**config.mk**
```make
export PLATFORM = asap7
export DESIGN_NAME = mmio_bridge_decoder
export DESIGN_NICKNAME = d
export VERILOG_FILES = /design/src/rtl/mmio_bridge_decoder.sv
export SDC_FILE = /design/constraint.sdc
export NUM_CORES = 1
export LEC_CHECK = 0
export BUFFER_PORTS_ARGS = -buffer_cell BUFx2_ASAP7_75t_R
export CORE_UTILIZATION = 46
export CORNER = TC
export DETAILED_ROUTE_END_ITERATION = 8
export GPL_TIMING_DRIVEN = 0
export PLACE_DENSITY = 0.85
export SLEW_MARGIN = 15
export SYNTH_ARGS = -nofsm -noshare
export SYNTH_HDL_FRONTEND = slang
export SYNTH_SLANG_ARGS = --single-unit
```
**constraint.sdc**
```tcl
# times in ps, capacitances in fF
create_clock -name clock -period 875 [get_ports clock]
set_clock_uncertainty 20 [all_clocks]
set_input_delay 131.25 -clock clock [delete_from_list [all_inputs] [get_ports clock]]
set_output_delay 131.25 -clock clock [all_outputs]
set_load 2 [all_outputs]
```
**src/rtl/mmio_bridge_decoder.sv**
```systemverilog
// mmio_bridge_decoder: decodes CPU word accesses onto NUM_DEV MMIO devices with ack/timeout response
module mmio_bridge_decoder #(
    parameter int BUS_WIDTH     = 32,
    parameter int NUM_DEV       = 4,
    parameter int DEV_ADDR_BITS = 8,
    parameter int BASE_TAG      = 0,
    parameter int TIMEOUT       = 255,
    localparam int AW       = BUS_WIDTH - 2,
    localparam int WBW      = BUS_WIDTH / 8,
    localparam int IDX_BITS = $clog2(NUM_DEV)
) (
    input  logic                         clock,
    input  logic                         reset,
    input  logic                         cpu_req_valid,
    output logic                         cpu_req_ready,
    input  logic [AW-1:0]                cpu_addr,
    input  logic [BUS_WIDTH-1:0]         cpu_wdata,
    input  logic [WBW-1:0]               cpu_wb,
    output logic                         cpu_resp_valid,
    output logic [BUS_WIDTH-1:0]         cpu_rdata,
    output logic                         cpu_resp_err,
    output logic [NUM_DEV-1:0]           dev_sel,
    output logic [DEV_ADDR_BITS-1:0]     dev_addr,
    output logic [BUS_WIDTH-1:0]         dev_wdata,
    output logic [WBW-1:0]               dev_wb,
    input  logic [NUM_DEV-1:0]           dev_ack,
    input  logic [NUM_DEV*BUS_WIDTH-1:0] dev_rdata
);
    localparam int CW = (TIMEOUT > 1) ? $clog2(TIMEOUT) : 1;

    typedef enum logic [1:0] {IDLE, ACCESS, RESP, ERR} state_t;

    state_t               state, state_n;
    logic [IDX_BITS-1:0]  idx, idx_q;
    logic [CW-1:0]        cnt;
    logic                 accept, hit, tag_ok, ack_sel, tmo;
    logic [BUS_WIDTH-1:0] rdata_sel;

    assign idx            = cpu_addr[DEV_ADDR_BITS +: IDX_BITS];
    assign tag_ok         = (cpu_addr >> (DEV_ADDR_BITS + IDX_BITS)) == AW'(BASE_TAG);
    assign hit            = tag_ok && ({1'b0, idx} < (IDX_BITS + 1)'(NUM_DEV));
    assign cpu_req_ready  = (state == IDLE) && !reset;
    assign accept         = cpu_req_valid && cpu_req_ready;
    assign cpu_resp_valid = state == RESP;
    assign dev_sel        = (state == ACCESS) ? (NUM_DEV'(1) << idx_q) : '0;
    assign ack_sel        = dev_ack[idx_q];
    assign rdata_sel      = dev_rdata[int'(idx_q) * BUS_WIDTH +: BUS_WIDTH];
    assign tmo            = (TIMEOUT != 0) && (cnt == CW'(TIMEOUT - 1));

    // state register
    always_ff @(posedge clock) begin
        if (reset) state <= IDLE;
        else       state <= state_n;
    end

    // next-state: a selected ack takes priority over the timeout in the same cycle
    always_comb begin
        state_n = state;
        case (state)
            IDLE:    if (accept) state_n = hit ? ACCESS : ERR;
            ACCESS:  if (ack_sel || tmo) state_n = RESP;
            ERR:     state_n = RESP;
            default: state_n = IDLE;
        endcase
    end

    // request capture, wait counter and response data/err
    always_ff @(posedge clock) begin
        if (reset) begin
            idx_q        <= '0;
            cnt          <= '0;
            dev_addr     <= '0;
            dev_wdata    <= '0;
            dev_wb       <= '0;
            cpu_rdata    <= '0;
            cpu_resp_err <= 1'b0;
        end else begin
            if (accept) begin
                idx_q     <= idx;
                cnt       <= '0;
                dev_addr  <= cpu_addr[DEV_ADDR_BITS-1:0];
                dev_wdata <= cpu_wdata;
                dev_wb    <= cpu_wb;
            end
            if (state == ACCESS) begin
                if (ack_sel) begin
                    cpu_rdata    <= (dev_wb == '0) ? rdata_sel : '0;
                    cpu_resp_err <= 1'b0;
                end else if (tmo) begin
                    cpu_rdata    <= '0;
                    cpu_resp_err <= 1'b1;
                end else begin
                    cnt <= cnt + 1'b1;
                end
            end
            if (state == ERR) begin
                cpu_rdata    <= '0;
                cpu_resp_err <= 1'b1;
            end
        end
    end
endmodule

```
# Yosys cells after proc, flatten, opt, wreduce, memory -nomap -nowiden
# Cells that the tools add are included.
# W data, S select, Z words.
[word_totals] input_bits=201 regBits=89 out_inout_bits=83
[op_classes] addsub=1 n_eq_ne=6 mux=18 shifts=2 order_cmp=1 n_reduce_logical=14
[op_table] cell="$shiftx A128 B8 Y32" n=1
[op_table] cell="$mux W32" n=3
[op_table] cell="$mux W8" n=4
[op_table] cell="$logic_not A30 Y1" n=1
[op_table] cell="$add A8 B1 Y8 const B" n=1
[op_table] cell="$eq A8 B8 Y1 const B" n=1
[op_table] cell="$mux W2" n=3
[op_table] cell="$pmux W2 S3" n=1
[op_table] cell="$reduce_and A2 Y1" n=3
[op_table] cell="$mux W1" n=5
[op_table] cell="$eq A2 B2 Y1 const B" n=2
[op_table] cell="$logic_not A4 Y1" n=1
[op_table] cell="$mux W4" n=1
[op_table] cell="$reduce_bool A2 Y1" n=2
[op_table] cell="$shl A1 B2 Y4 const A" n=1
[op_table] cell="$lt A2 B3 Y1 const B" n=1
[op_table] cell="$reduce_bool A3 Y1" n=1
[op_table] cell="$bmux W1 S2" n=1
[op_table] cell="$eq A2 B1 Y1 const B" n=1
[op_table] cell="$logic_and A1 B1 Y1" n=2
[op_table] cell="$logic_not A2 Y1" n=1
[op_table] cell="$ne A2 B1 Y1 const B" n=1
[op_table] cell="$ne A2 B2 Y1 const B" n=1
[op_table] cell="$reduce_or A2 Y1" n=1
[op_table] cell="other kinds (2)" n=2

# Longest topological paths before layout
[logic_depth] depth_word=7 mapped_depth=8

# Worst setup path before layout
# No wires, ideal clock.
[synth_timing] path_type="reg-to-output" startpoint="register idx_q[0]" endpoint="output port dev_sel[1]" path_stages_with_launch=6 n_path_buf=3 t_required_ps=723.8 path_slack_ps=499.8 t_arrival_ps=223.9 cell_sequence="DFFHQNx1 > BUFx2 > BUFx2 > INVx1 > BUFx2 > AND3x1"
[synth_via] elab_chain_cells=2
[synth_lines] item="from (decl)" line_no="34" source="logic [IDX_BITS-1:0] idx, idx_q;"
[synth_lines] item="from (signal assigned)" line_no="79" source="idx_q <= idx;"
[synth_lines] item="$shl A1 B2 Y4" line_no="45" source="assign dev_sel = (state == ACCESS) ? (NUM_DEV'(1) << idx_q) : '0;"
[synth_lines] item="$mux W4" line_no="45"
[synth_lines] item="to (decl)" line_no="22" source="output logic [NUM_DEV-1:0] dev_sel,"
# No other way between the ends.

# Worst setup path in the final report
# Ends and elaborated chain as after synthesis.

==> results.json <==
{
  "power_mw": 0.2922,
  "regArea_sq_um": 25.95,
  "core_sq_um": 156.3,
  "drive_gt1_frac": 0.4426,
  "vias": 6707,
  "clk_latency_ps": 67,
  "yosys_warnings": 1,
  "cpMaxStageDelayCell": "BUFx2",
  "nFillCells": 838,
  "yosysSeqAreaShare": 0.3534,
  "route.m4.wl_um": 353,
  "cp_common_cell": "BUFx2",
  "vias_per_cell": 6.333,
  "slowest_delay_ps": 55,
  "layout_commonest_cell": "BUFx2",
  "crit_path_end": "dev_sel[1]",
  "clockBufferDepth": 2,
  "m2_length_um": 685,
  "fin_crit_ps": 486.7,
  "clk_pin_slew_ps": 31,
  "fin_setup_tns_ps": 0,
  "final_antenna_net_count": 0,
  "ir_worst_vdd_uv": 1155,
  "hp-class": "reg -> reg",
  "die_h_um": 14.64,
  "synth.net_count": 869,
  "outcome": "finished, final reports clean",
  "rsz0062_at_grt": "no",
  "clkSinkCount": 89,
  "cp-end-kind": "output pin",
  "cts_setup_buffers": 0,
  "place.gp.congestion": 0.5959,
  "h-tree-depth": 3,
  "crit_start": "idx_q[0]$_SDFFE_PP0P_",
  "diodes": 0,
  "r2r_slack_ps": 540,
  "max_cap_viol_count": 0,
  "num-nets-final": 1163,
  "topRoutingLayerUsed": "M5",
  "grt_pass1_vias": 6712,
  "hold_violations": 0,
  "clockRootBuffer": "BUFx4",
  "cp_max_fo": 10,
  "numCtsBuffers": 9,
  "dieArea_sq_um": 214.2,
  "yosys.area.top_type": "DFFHQNx1",
  "report.final.slew_viol_count": 0,
  "tightest_slew_ps": 74.56,
  "m3_length_um": 827,
  "critPathKind": "reg -> out",
  "layout.cells.most_common_list": "325 x BUFx2, 170 x INVx1, 89 x DFFHQNx1",
  "worstPathArrival_ps": 335,
  "worst_ep_required_time_ps": 724,
  "dp_hpwl_um": 1649,
  "grt_usage": 0.1159,
  "area.growth.synth_to_final_pct": 34.47,
  "synth_top_cell_area_share": 0.3534,
  "routedWlPerCell_um": 1.922,
  "fmax_mhz": 2055,
  "grt_max_degree": 18,
  "reg2regPathDepth": 6,
  "start_util": 0.4700,
  "crit_cells": 6,
  "syn_inst": 668,
  "cts_hold_buf": 0,
  "gr-total-overflow": 0,
  "finalSetupViolCount": 0,
  "worstPathBufferInverterCount": 5,
  "fp.dieW_um": 14.64,
  "cp-start-kind": "flip-flop",
  "drt_iter0_markers": 127,
  "first_pass_iters": 4,
  "powerDensity_mw_per_mm2": 2959,
  "rows": 46,
  "syn_avg_cell_area_sq_um": 0.1099,
  "ys_types": 24,
  "pin_count": 284,
  "r2r-start": "cnt[4]$_SDFF_PP0_",
  "post_cts_resized": 0,
  "r2r_end": "cnt[2]$_SDFF_PP0_",
  "netlist_area_sq_um": 73.44,
  "port_buffers": 283,
  "crit_chain": "BUFx2 > BUFx2 > INVx1 > BUFx2 > AND3x1 > BUFx2",
  "synth_seq_cells": 89,
  "relSlewSlack": 0.7670,
  "period_share": 0.5563,
  "drc_errors": 0,
  "crit_family": "buffers and inverters",
  "multi_input_area_sq_um": 36.35,
  "cts_tree": "built",
  "wl_um": 2035,
  "grt_pass1_wl_um": 3157,
  "netlist_top_cells_area": "DFFHQNx1 35%, INVx1 10%, AO21x1 9.6%",
  "p_leak_nw": 89.07
}
-- logic make-up (layout without fill, tap and decap cells) --
logic type / Yosys count / count (layout) / share of synthesized area
DFF: 89 / 89 / 0.3534
buffers and inverters: 218 / 517 / 0.1517
and+or+nand+nor: 166 / 166 / 0.2025
AOI/OAI and AO/OA: 195 / 195 / 0.2924
-- synthesized netlist by cell type --
cell,number
INVx1,170
DFFHQNx1,89
AO21x1,81
OR3x1,51
BUFx2,42
OA211x2,38
NAND2x1,36
AND2x2,35
AOI21x1,33
OAI22x1,32
NOR2x1,16
AND3x1,9
OR4x1,6
AND4x1,5
AO221x1,4
BUFx3,4
OA21x2,4
OR5x1,4
OR2x2,3
BUFx6f,2
AO221x2,1
AOI211x1,1
NOR3x1,1
OAI21x1,1
-- how the worst min path moves through the flow --
stage	cells past startpoint	startpoint	slack, ps	end
after global routing	1	cpu_rdata[25]$_SDFFE_PP0P_	32	cpu_rdata[25]$_SDFFE_PP0P_
after global placement	1	cpu_rdata[22]$_SDFFE_PP0P_	31	cpu_rdata[22]$_SDFFE_PP0P_
final	1	cpu_rdata[29]$_SDFFE_PP0P_	31	cpu_rdata[29]$_SDFFE_PP0P_
after floorplan	1	cpu_rdata[0]$_SDFFE_PP0P_	31	cpu_rdata[0]$_SDFFE_PP0P_
after detailed placement	1	cpu_rdata[21]$_SDFFE_PP0P_	32	cpu_rdata[21]$_SDFFE_PP0P_
after CTS	1	cpu_rdata[22]$_SDFFE_PP0P_	31	cpu_rdata[22]$_SDFFE_PP0P_
-- stage by stage --
stage | std cells | hold WS (ps) | util | area, sq um | setup WS, ps
after CTS | 1059 | 31.18 | 0.6319 | 98.75 | 384.4
after detailed placement | 1043 | 31.81 | 0.6191 | 96.75 | 446.5
after global placement | 1043 | 31.35 | 0.6191 | 96.75 | 449.4
final | 1059 | 30.85 | 0.6319 | 98.75 | 388.3
after global routing | 1059 | 32.06 | 0.6319 | 98.75 | 370.8
after floorplan | 668 | 30.55 | - | 73.44 | 499.8
-- layout make-up --
class,count,share of cell area
Buffer,48,0.03750
Timing Repair Buffer,283,0.2089
Sequential cell,89,0.2628
Tap cell,92,0.02717
Multi-Input combinational cell,361,0.3681
Clock inverter,6,0.008859
Clock buffer,10,0.01137
Inverter,170,0.07530
-- power breakdown --
part | leakage, nW | switching [mW] | internal [mW] | total (mW)
clock network | 2.31 | 0.0485 | 0.0285 | 0.0770
logic | 67.0 | 0.0407 | 0.0419 | 0.0827
registers | 19.8 | 0.00399 | 0.129 | 0.133
-- routing by layer --
metal / GRT usage / up-vias
M5: 0.05954 / 0
M2: 0.2415 / 3223
M6: 0 / 0
M4: 0.06812 / 172
M3: 0.2060 / 564
M1: - / 2748
M7: 0 / -
-- registers in the layout, indices dropped and copies added (netlist names) --
signal	flops
cpu_rdata	32
idx_q	2
cpu_resp_err	1
dev_addr	8
cnt	8
dev_wdata	32
state	2
dev_wb	4
(Power assumes the default switching activity.)
